`config.mk`:
```
export PLATFORM = ihp-sg13g2
export DESIGN_NAME = fetch_queue
export DESIGN_NICKNAME = d
export VERILOG_FILES = /design/src/rtl/fetch_queue.sv
export SDC_FILE = /design/constraint.sdc
export NUM_CORES = 1
export LEC_CHECK = 0
export ABC_AREA = 1
export BUFFER_PORTS_ARGS = -buffer_cell sg13g2_buf_2
export CAP_MARGIN = 20
export CORE_ASPECT_RATIO = 0.6
export CORE_MARGIN = 20
export CORE_UTILIZATION = 40
export DETAILED_ROUTE_END_ITERATION = 8
export PLACE_DENSITY = 0.6
export SYNTH_ARGS = -nofsm -noshare
export SYNTH_HDL_FRONTEND = slang
export SYNTH_SLANG_ARGS = --single-unit
```
`constraint.sdc`:
```
create_clock -name clk -period 3.1 [get_ports clk]
set_input_delay 0.62 -clock clk [delete_from_list [all_inputs] [get_ports clk]]
set_output_delay 0.62 -clock clk [all_outputs]
set_load 0.01 [all_outputs]
```
`src/rtl/fetch_queue.sv`:
```
// ---------------------------------------------------------------------------
// fetch_queue
//
// Instruction prefetch queue sitting between a variable-latency instruction
// memory and the IF stage of the 5-stage RISC-V pipeline. It walks fetch
// addresses sequentially, issues them to imem under a ready/valid handshake,
// and buffers the returned words in order together with their PCs so the
// IF/ID register can take one instruction per cycle. A redirect (branch,
// jal/jalr, trap or mret target) empties the buffer and arranges for every
// response still in flight to be thrown away when it returns.
//
// Parameters
//   DEPTH     queue entries (power of two, >= 2)
//   RESET_PC  first fetch address after reset
//   NOP       word presented on o_inst while the queue is empty
//
// Ports
//   clk            rising-edge clock
//   reset          synchronous active-high reset
//   o_imemReq      fetch request valid
//   o_imemAddr     fetch address (word aligned)
//   i_imemReady    imem accepts the request this cycle
//   i_imemRValid   read response valid (in request order)
//   i_imemRData    read response instruction word
//   i_redirect     load a new PC this cycle
//   i_redirectPC   redirect target (low two bits ignored)
//   i_stall        IF/ID is not accepting an instruction
//   o_instValid    head entry valid
//   o_inst         head instruction, NOP when empty
//   o_instPC       PC of the head instruction (0 when empty)
//   o_instPCPlus4  o_instPC + 4, modulo 2^32
//   o_empty        queue empty, used as a fetch-bubble stall
// ---------------------------------------------------------------------------
module fetch_queue #(
  parameter int unsigned DEPTH    = 4,
  parameter logic [31:0] RESET_PC = 32'h0001_0000,
  parameter logic [31:0] NOP      = 32'h0000_0013
) (
  input  logic        clk,
  input  logic        reset,
  output logic        o_imemReq,
  output logic [31:0] o_imemAddr,
  input  logic        i_imemReady,
  input  logic        i_imemRValid,
  input  logic [31:0] i_imemRData,
  input  logic        i_redirect,
  input  logic [31:0] i_redirectPC,
  input  logic        i_stall,
  output logic        o_instValid,
  output logic [31:0] o_inst,
  output logic [31:0] o_instPC,
  output logic [31:0] o_instPCPlus4,
  output logic        o_empty
);

  localparam int unsigned AW = $clog2(DEPTH);
  localparam int unsigned CW = AW + 1;
  localparam logic [CW:0] DepthExt = (CW+1)'(DEPTH);

  logic [31:0]   fetchPC_q, fetchPC_d;
  logic [31:0]   respPC_q, respPC_d;
  logic [CW-1:0] count_q, count_d;
  logic [CW-1:0] outstanding_q, outstanding_d;
  logic [CW-1:0] drop_q, drop_d;
  logic [AW-1:0] wrPtr_q, wrPtr_d;
  logic [AW-1:0] rdPtr_q, rdPtr_d;

  logic [31:0]   instMem_q [DEPTH];
  logic [31:0]   pcMem_q   [DEPTH];

  logic [CW:0]   creditSum;
  logic          accept;
  logic          respKeep;
  logic          respDrop;
  logic          push;
  logic          pop;
  logic [31:0]   redirectAligned;

  // Handshake decode. A request is only offered when every word already
  // buffered plus every word still in flight leaves room for one more, so a
  // response can never find the queue full. Redirect overrides both push and
  // pop, and a response arriving while drop is nonzero belongs to a
  // superseded fetch stream.
  always_comb begin
    creditSum       = {1'b0, count_q} + {1'b0, outstanding_q};
    o_imemReq       = ~reset & ~i_redirect & (creditSum < DepthExt);
    o_imemAddr      = fetchPC_q;
    accept          = o_imemReq & i_imemReady;
    respKeep        = i_imemRValid & (drop_q == '0);
    respDrop        = i_imemRValid & (drop_q != '0);
    push            = respKeep & ~i_redirect;
    o_instValid     = (count_q != '0);
    o_empty         = ~o_instValid;
    pop             = o_instValid & ~i_stall & ~i_redirect;
    redirectAligned = {i_redirectPC[31:2], 2'b00};
  end

  // Head-of-queue presentation. The stored entry is only shown when valid;
  // an empty queue presents NOP with a zero PC so IF/ID sees a clean bubble.
  always_comb begin
    o_inst        = NOP;
    o_instPC      = '0;
    if (o_instValid) begin
      o_inst   = instMem_q[rdPtr_q];
      o_instPC = pcMem_q[rdPtr_q];
    end
    o_instPCPlus4 = o_instPC + 32'd4;
  end

  // Next-state logic for the control registers. outstanding tracks every
  // accepted request whose response has not yet come back, whether it will be
  // kept or dropped, so a redirect never clears it; instead drop is reloaded
  // with the number of responses still owed, minus one if a response is
  // consumed in the redirect cycle itself.
  always_comb begin
    fetchPC_d     = fetchPC_q;
    respPC_d      = respPC_q;
    count_d       = count_q;
    outstanding_d = outstanding_q + CW'(accept) - CW'(i_imemRValid);
    drop_d        = drop_q;
    wrPtr_d       = wrPtr_q;
    rdPtr_d       = rdPtr_q;

    if (accept) begin
      fetchPC_d = fetchPC_q + 32'd4;
    end

    if (push) begin
      wrPtr_d  = wrPtr_q + AW'(1);
      respPC_d = respPC_q + 32'd4;
    end

    if (pop) begin
      rdPtr_d = rdPtr_q + AW'(1);
    end

    count_d = count_q + CW'(push) - CW'(pop);

    if (respDrop) begin
      drop_d = drop_q - CW'(1);
    end

    if (i_redirect) begin
      count_d   = '0;
      wrPtr_d   = '0;
      rdPtr_d   = '0;
      fetchPC_d = redirectAligned;
      respPC_d  = redirectAligned;
      drop_d    = outstanding_q - CW'(i_imemRValid);
    end
  end

  // Control state registers with synchronous reset.
  always_ff @(posedge clk) begin
    if (reset) begin
      fetchPC_q     <= RESET_PC;
      respPC_q      <= RESET_PC;
      count_q       <= '0;
      outstanding_q <= '0;
      drop_q        <= '0;
      wrPtr_q       <= '0;
      rdPtr_q       <= '0;
    end else begin
      fetchPC_q     <= fetchPC_d;
      respPC_q      <= respPC_d;
      count_q       <= count_d;
      outstanding_q <= outstanding_d;
      drop_q        <= drop_d;
      wrPtr_q       <= wrPtr_d;
      rdPtr_q       <= rdPtr_d;
    end
  end

  // Entry storage. No reset is needed: an entry is only ever read after a
  // push has written it, and the PC recorded is the one belonging to the
  // response, not the current fetch address.
  always_ff @(posedge clk) begin
    if (push) begin
      instMem_q[wrPtr_q] <= i_imemRData;
      pcMem_q[wrPtr_q]   <= respPC_q;
    end
  end

  // A response with nothing outstanding means the memory model and this
  // queue disagree about the request stream.
  respWithoutRequest : assert property (
    @(posedge clk) disable iff (reset) !(i_imemRValid && (outstanding_q == '0))
  );

endmodule

```
==> flow_summary.ini, run 1 <==
[power_and_ir_drop]
intPower_w = 0.00930
switchingPower_w = 0.00203
p_seq_share_pct = 56.4
p_per_area_nw_per_um2 = 300
p_leak_nw = 2420
vdd_drop_max_uv = 17300
p_comb_share_pct = 7.9
power.share.switching_pct = 17.9
p_clk_share_pct = 35.8

[grt]
grt_pass1_vias = 15500
antenna_found_initial = 0
grt_max_degree = 9
grt_pass1_wl_um = 104000
overflow = 0
globalRouteTotalUtil_pct = 8.63

[detailed_routing]
wl_metal2_um = 34800
drtIter0Drc = 663
wl_per_cell_um = 24.7
wl_um = 67200
num_vias = 14800
metal4_wirelength_um = 1310
first_pass_iters = 5
ant_nets = 0
drcViolationCount = 0
wl_metal3_um = 31000
vias_per_cell = 5.45

[layout]
antenna_cells = 0
fillCellCount = 4339
area_delta_synth_final_pct = 25.2
stdcell_area_um2 = 37700
fin_cells = 2720
post-route-util_pct = 51.3
nNetsFinal = 2784
drive_gt1_share_pct = 12.7

[timing]
skew_ns = 0.00476
fmax_mhz = 290
tns_ns = -3.09
setup_viol = 13
fin_ws_ns = -0.346
hold_viol = 0
slew_viol_final = 0
holdWs_ns = 0.283
slew_headroom_pct = 82.3
period_needed_ns = 3.45
rsz0062_at_grt = yes
worst_pin_slew_ns = 0.444
drv_fanout = 0
fin_crit_sh_pct = 111

[logic_synthesis]
yosys_warnings = 1
syn_area_per_cell_um2 = 14.8
yosys_register_bits = 323
synthMuxAreaShare_pct = 0
yosysMostFrequentCell = dfrbpq_1
ys_seq_area_share_pct = 52.5
synthXorXnorAreaFrac_pct = 1.49
synth_top_cell_by_area = dfrbpq_1
synth_area_um2 = 30100
synth_compound_area_share_pct = 18.7
synth_comb_area_leader = compound AO/OA/AOI/OAI gates
synth_top_flop_cell = dfrbpq_1
synth_top_area_share_pct = 52.5
synth-simple-area-share_pct = 18.6
synth_cell_type_count = 35
synth.top_cells.by_count = dfrbpq_1 (323), nand2_1 (304), o21ai_1 (301)
syn_inst = 2037
synthTopCellsByArea = dfrbpq_1 (53%), o21ai_1 (9.1%), a21oi_1 (7.6%)

[placement]
dpl-instance-area_um2 = 34700
portBuffers = 192
hpwl_um = 52500
post-place-cells = 2622
place_congestion = 0.496

[worst_setup_path]
cp_slowest_cell = dfrbpq_2
arrival_ns = 2.83
end_kind = primary output
max_stage_delay_ns = 0.23
cp-start-kind = flip-flop
crit_type = flip-flop to primary output
worstPathMaxFanout = 8
path_buf_inv = 5
cp_data_required_time_ns = 2.48
cp_top_family = simple AND/OR/NAND/NOR gates

[cts]
cts_tree = done
root_buffer = buf_16
clockBufferDepth = 3
cts.sink_count = 323
clkTransAtPathRegs_ns = 0.02
htree_levels = 3
numCtsBuffers = 50
worstSkewPairLatency_ns = 0.28

[run_status]
outcome = complete, but fails checks
violations = setup timing

[floorplanning]
start_util_pct = 41.0
die_area_um2 = 99600
die_y_um = 253
well_tap_count = 0
rows = 55
core_area_um2 = 73500
io_pins = 201
die_w_um = 394

[flow_run]
drv_cap = 0

[min_path]
hold_class = flip-flop to flip-flop
## sequential cells by signal, indices dropped and copies added, names as in the netlist, named ones only
name and flops:
drop_q 3, o_imemAddr 30, count_q 3, outstanding_q 3, instMem_q 128, rdPtr_q 2
respPC_q 30, pcMem_q 120, wrPtr_q 2
## through the flow
stage               setup slack [ns]  power (W)
global placement             -0.0200    0.00728
detailed placement           -0.0843    0.00731
global route                  -0.605     0.0117
CTS                           -0.319     0.0114
floorplan                      0.281    0.00699
finish                        -0.346     0.0113
## timing repair
action                     CTS  global route
setup buffers               53            11
setup endpoints to repair   19            31
pin swaps                    9            15
hold buffers                 0             0
resized for setup           10            30
## power by group through the flow
stage | combinational (W) | clock, W | sequential [W]
2_1_floorplan | 0.000618 | 0 | 0.00637
5_1_grt | 0.00101 | 0.00425 | 0.00642
3_5_place_dp | 0.000880 | 0 | 0.00643
6_report | 0.000893 | 0.00405 | 0.00639
4_1_cts | 0.000887 | 0.00409 | 0.00639
3_3_place_gp | 0.000859 | 0 | 0.00642
## tightest hold or removal path, cell delays in order (launching register included)
cell      delay [ns]
dfrbpq_1        0.17
nand2_1         0.04
o21ai_1         0.04
## path summary, 6_finish.rpt
check / from / to / slack, ns / cells after the start
min: instMem_q[1][2]$_DFFE_PP_ / instMem_q[1][2]$_DFFE_PP_ / 0.28 / 2
max reg2reg: respPC_q[4]$_SDFFE_PP0P_ / respPC_q[31]$_SDFFE_PP0P_ / 0.26 / 16
max: flip-flop / o_instPCPlus4[28] / -0.35 / 25
min reg2reg: instMem_q[1][2]$_DFFE_PP_ / instMem_q[1][2]$_DFFE_PP_ / 0.28 / 2
## cell type report
cell class	instances	area, um^2	share of cell area (%)
sequential	323	15800	42.0
multi-input combinational	1321	11700	31.1
timing repair buffer	462	3890	10.3
clock buffer	58	2630	6.97
tie	329	2390	6.33
inverter	227	1250	3.30
## metal layers
layer	up-vias	share of wire [%]	track usage, %
Metal1	7920	-	-
Metal2	6640	52	19.8
Metal3	245	46	15.0
Metal4	9	1.9	0.175
Metal5	-	0.049	0
## placed cells by master, fill, tap and decap left out, types with 2 or more instances in the layout
cell type    n
a21o_1       5
a21oi_1    252
a21oi_2      4
a221oi_1     8
a22oi_1     36
and2_1       7
buf_1      228
buf_16      58
buf_2      222
buf_4        7
buf_8        5
dfrbpq_1   322
inv_1      223
inv_2        3
nand2_1    302
nand2_2     11
nand2b_1    80
nand3_1     92
nand3b_1     2
nand4_1      6
nor2_1     130
nor2_2      13
nor2b_1      4
nor3_1      13
nor3_2      20
o21ai_1    301
tiehi      323
tielo        6
xnor2_1     20
xor2_1      11
## cell families (layout without fill, tap and decap cells)
family | Yosys count | after routing
XOR/XNOR | 31 | 31
AND/OR/NAND/NOR | 684 | 684
AO/OA/AOI/OAI | 606 | 606
buffers and inverters | 391 | 747
other | 2 | 329
flip-flops | 323 | 323
(Power assumes the default switching activity.)
==> run 2, diff against run 1 <==
--- a/config.mk
+++ b/config.mk
@@ -12,6 +12,7 @@
 export CORE_MARGIN = 20
 export CORE_UTILIZATION = 40
 export DETAILED_ROUTE_END_ITERATION = 8
+export MAX_ROUTING_LAYER = Metal4
 export PLACE_DENSITY = 0.6
 export SYNTH_ARGS = -nofsm -noshare
 export SYNTH_HDL_FRONTEND = slang
==> flow_summary.ini, run 2 (same netlist as run 1, synthesis figures left out) <==
[timing]
skew_ns = 0.00540
slew_headroom_pct = 82.6
rsz0062_at_grt = yes
setup_viol = 12
drv_fanout = 0
tns_ns = -2.99
fin_crit_sh_pct = 111
holdWs_ns = 0.284
fin_ws_ns = -0.334
worst_pin_slew_ns = 0.436
hold_viol = 0
fmax_mhz = 291
slew_viol_final = 0
period_needed_ns = 3.43

[cts]
clkTransAtPathRegs_ns = 0.02
clockBufferDepth = 3
root_buffer = buf_16
numCtsBuffers = 50
cts_tree = done
cts.sink_count = 323
worstSkewPairLatency_ns = 0.28
htree_levels = 3

[min_path]
hp-start = instMem_q[1][21]$_DFFE_PP_
hold_class = flip-flop to flip-flop
hold_end = instMem_q[1][21]$_DFFE_PP_
hold_depth = 2

[placement]
hpwl_um = 52500
portBuffers = 192
place_congestion = 0.613
post-place-cells = 2622

[layout]
post-route-util_pct = 51.3
area_delta_synth_final_pct = 25.2
top_regs = instMem_q: 128 flops, pcMem_q: 120 flops
final_common_cell = tiehi
drive_gt1_share_pct = 12.7
top_register = instMem_q
fin_cells = 2720
largest_reg_flops = 128
layout_common_cells = tiehi (323), dfrbpq_1 (322), nand2_1 (302)
antenna_cells = 0
nNetsFinal = 2784
fillCellCount = 4339

[worst_setup_path]
cp_slowest_cell = dfrbpq_2
max_stage_delay_ns = 0.23
worstPathMaxFanout = 8
cp-start-kind = flip-flop
cp_data_required_time_ns = 2.48
reg2reg_from = respPC_q[4]$_SDFFE_PP0P_
rrSetupSlack_ns = 0.26
rr_endpoint = respPC_q[31]$_SDFFE_PP0P_
crit_type = flip-flop to primary output
arrival_ns = 2.81
r2r_cells = 16
end_kind = primary output

[floorplanning]
core_area_um2 = 73500
die_y_um = 253
well_tap_count = 0
die_w_um = 394
start_util_pct = 41.0
die_area_um2 = 99600
rows = 55
io_pins = 201

[detailed_routing]
metal4_wirelength_um = 1280
num_vias = 14800
drcViolationCount = 0
drtIter0Drc = 766
ant_nets = 0
wl_metal2_um = 34800
vias_per_cell = 5.46
wl_per_cell_um = 24.7
wl_um = 67200
first_pass_iters = 5
wl_metal3_um = 31100

[run_status]
outcome = complete, but fails checks
violations = setup timing

[grt]
antenna_found_initial = 0
overflow = 0
grt_pass1_wl_um = 104000
grt_pass1_vias = 15600
grt_max_degree = 9
globalRouteTotalUtil_pct = 11.9

[power_and_ir_drop]
total_power_w = 0.0113
p_per_area_nw_per_um2 = 300
vdd_drop_max_uv = 17200
p_leak_nw = 2420

[flow_run]
drv_cap = 0
==> run 2: cell counts in the layout (fill, tap and decap cells not counted) <==
No cell type changed its count.
==> run 2: metal layers <==
| metal | GRT usage [%] | share of wire (%) | vias up |
|---|---|---|---|
| Metal5 | - | 0 | - |
| Metal4 | 0.175 | 1.9 | 0 |
| Metal3 | 15.0 | 46 | 226 |
| Metal2 | 19.8 | 52 | 6696 |
| Metal1 | - | - | 7923 |
==> run 2: area by class of cell <==
cell class | instances | area (um^2) | area share, %
sequential | 323 | 15800 | 42.0
multi-input combinational | 1321 | 11700 | 31.1
timing repair buffer | 462 | 3890 | 10.3
clock buffer | 58 | 2630 | 6.97
tie | 329 | 2390 | 6.33
inverter | 227 | 1250 | 3.30
==> run 2: per-stage QoR <==
step	setup slack, ns	cell area [um^2]
after floorplan	0.281	32500
after global placement	-0.0200	34700
after detailed placement	-0.0843	34700
after CTS	-0.319	37700
after global routing	-0.606	37700
final	-0.334	37700
==> run 2: how the worst max path moves through the flow <==
stage               startpoint                end  cells past startpoint
CTS                  flip-flop  o_instPCPlus4[28]                     25
detailed placement   flip-flop  o_instPCPlus4[28]                     23
finish               flip-flop  o_instPCPlus4[28]                     25
floorplan            flip-flop  o_instPCPlus4[31]                     26
global route         flip-flop  o_instPCPlus4[28]                     26
global placement     flip-flop  o_instPCPlus4[28]                     23
==> run 2: critical path, delay by kind of cell (launching register included) <==
kind            cells  cell delay (ns)
simple gates       18             1.63
flops               1             0.23
xor+xnor            1             0.08
buf+inv             5             0.52
compound gates      1             0.08
==> run 2: where the power goes <==
part / switching (W) / internal, W
clock network: 0.00133 / 0.00272
logic: 0.000539 / 0.000353
registers: 0.000160 / 0.00623
==> run 2: what timing repair did <==
| item | CTS | global route |
|---|---|---|
| pin swaps | 9 | 15 |
| hold buffers | 0 | 0 |
| endpoints found under the hold margin | 0 | 0 |
| gates resized for setup | 10 | 30 |
| setup buffers | 53 | 11 |
| endpoints found under the setup margin | 19 | 31 |
==> run 3, diff against run 2 <==
--- a/config.mk
+++ b/config.mk
@@ -14,6 +14,7 @@
 export DETAILED_ROUTE_END_ITERATION = 8
 export MAX_ROUTING_LAYER = Metal4
 export PLACE_DENSITY = 0.6
+export SLEW_MARGIN = 20
 export SYNTH_ARGS = -nofsm -noshare
 export SYNTH_HDL_FRONTEND = slang
 export SYNTH_SLANG_ARGS = --single-unit
==> constraint.sdc (replaced) <==
create_clock -name clk -period 3.1 [get_ports clk]
set_input_delay 0.31 -clock clk [delete_from_list [all_inputs] [get_ports clk]]
set_output_delay 0.31 -clock clk [all_outputs]
set_load 0.01 [all_outputs]
==> flow_summary.ini, run 3 (same netlist as run 1, synthesis figures left out) <==
[detailed_routing]
wl_per_cell_um = 24.6
drtIter0Drc = 670
wl_um = 66000
vias_per_cell = 5.47
drcViolationCount = 0
ant_nets = 0
first_pass_iters = 4
num_vias = 14700

[placement]
dpl-instance-area_um2 = 34400
hpwl_um = 52300
portBuffers = 192
post-place-cells = 2593
place_congestion = 0.628

[power_and_ir_drop]
vdd_drop_max_uv = 5230
p_per_area_nw_per_um2 = 302
p_leak_nw = 2440

[worst_setup_path]
worstPathMaxFanout = 8
cp_slowest_cell = dfrbpq_2
end_kind = primary output
reg2reg_from = o_imemAddr[2]$_SDFFE_PP0P_
rr_endpoint = o_imemAddr[31]$_SDFFE_PP0P_
r2r_cells = 17
max_stage_delay_ns = 0.24
cp_top_family = simple AND/OR/NAND/NOR gates
path_buf_inv = 3
cp-start-kind = flip-flop
worst_path_most_repeated_cell = nor2_2
cp_data_required_time_ns = 2.79
arrival_ns = 2.75
crit_type = flip-flop to primary output
rrSetupSlack_ns = 0.34

[layout]
area_delta_synth_final_pct = 24.2
fillCellCount = 4305
top_register = instMem_q
top_regs = instMem_q: 128 flops, pcMem_q: 120 flops
stdcell_area_um2 = 37400
antenna_cells = 0
fin_cells = 2686
nNetsFinal = 2750
post-route-util_pct = 50.9
layout_common_cells = tiehi (323), dfrbpq_1 (322), o21ai_1 (301), nand2_1 (301), a21oi_1 (253)
final_common_cell = tiehi
largest_reg_flops = 128
drive_gt1_share_pct = 12.4

[timing]
worst_pin_slew_ns = 0.737
drv_fanout = 0
fin_crit_sh_pct = 98.6
slew_viol_final = 0
rsz0062_at_grt = yes
period_needed_ns = 3.06
skew_ns = 0.00626
hold_viol = 0
fmax_mhz = 327
setup_viol = 0
slew_headroom_pct = 70.6

[floorplanning]
core_area_um2 = 73500
die_w_um = 394
die_area_um2 = 99600
well_tap_count = 0
die_y_um = 253
rows = 55
io_pins = 201
start_util_pct = 41.0

[cts]
root_buffer = buf_16
cts_tree = done
cts.sink_count = 323
clkTransAtPathRegs_ns = 0.02
clockBufferDepth = 3
numCtsBuffers = 50
htree_levels = 3
worstSkewPairLatency_ns = 0.28

[grt]
grt_max_degree = 9
globalRouteTotalUtil_pct = 11.7
grt_pass1_wl_um = 102000
grt_pass1_vias = 15400
overflow = 0
antenna_found_initial = 0

[min_path]
hp-start = i_imemRData[0]
hold_end = instMem_q[3][0]$_DFFE_PP_
hold_class = input pin to flip-flop
hold_depth = 3

[flow_run]
drv_cap = 0

[run_status]
outcome = finished, final reports clean
==> run 3: cell types whose count changed in the layout (fill, tap and decap cells not counted) <==
cell / delta
buf_1: -22
buf_8: -2
a21oi_2: -1
inv_4: +1
a21oi_1: +1
nand2_1: -1
buf_4: -3
nor3_2: -1
inv_2: -1
nor3_1: +1
nand2_2: +1
buf_2: -7
==> run 3: worst max path at each step <==
stage                     startpoint  slack, ns           endpoint  cells after the start
after global routing       flip-flop      -0.24  o_instPCPlus4[31]                     26
after CTS                  flip-flop      -0.07  o_instPCPlus4[31]                     24
final                      flip-flop       0.04  o_instPCPlus4[31]                     26
after detailed placement   flip-flop      -0.09  o_instPCPlus4[31]                     23
after global placement     flip-flop      0.006  o_instPCPlus4[30]                     23
after floorplan            flip-flop       0.59  o_instPCPlus4[31]                     26
==> run 3: timing repair <==
item	4_1_cts	5_1_grt
setup endpoints to repair	9	15
pin swaps	14	20
setup buffers	24	16
gates resized for setup	9	13
hold buffers	0	0
==> run 3: stage by stage <==
stage,setup TNS [ns],total power [W],setup slack (ns),hold slack [ns]
after CTS,-0.309,0.0114,-0.0750,0.187
after detailed placement,-0.459,0.00730,-0.0908,0.279
after floorplan,0,0.00699,0.591,0.266
after global placement,0,0.00728,0.00607,0.275
final,0,0.0113,0.0438,0.230
after global routing,-1.48,0.0117,-0.245,0.195
==> run 3: tightest hold or removal path, stage by stage <==
cell and delay [ns]:
buf_2 0.07, nand2_1 0.04, o21ai_1 0.05
==> run 3: power by group <==
part	internal (W)	switching, W
clock network	0.00272	0.00131
logic	0.000351	0.000541
registers	0.00623	0.000155
total	0.00929	0.00201
==> run 3: per-layer routing <==
layer	vias to the layer above	wire (um)	track usage, %	share of wire, %
Metal5	-	0	-	0
Metal4	0	1090	0.109	1.6
Metal3	185	31200	15.0	47
Metal2	6655	33700	19.2	51
Metal1	7854	-	-	-
==> run 3: area by class of cell <==
class	count	area, um^2	area share, %
Inverter	227	1250	3.34
Tie cell	329	2390	6.38
Clock buffer	58	2630	7.03
Timing Repair Buffer	428	3570	9.56
Sequential cell	323	15800	42.3
Multi-Input combinational cell	1321	11700	31.4
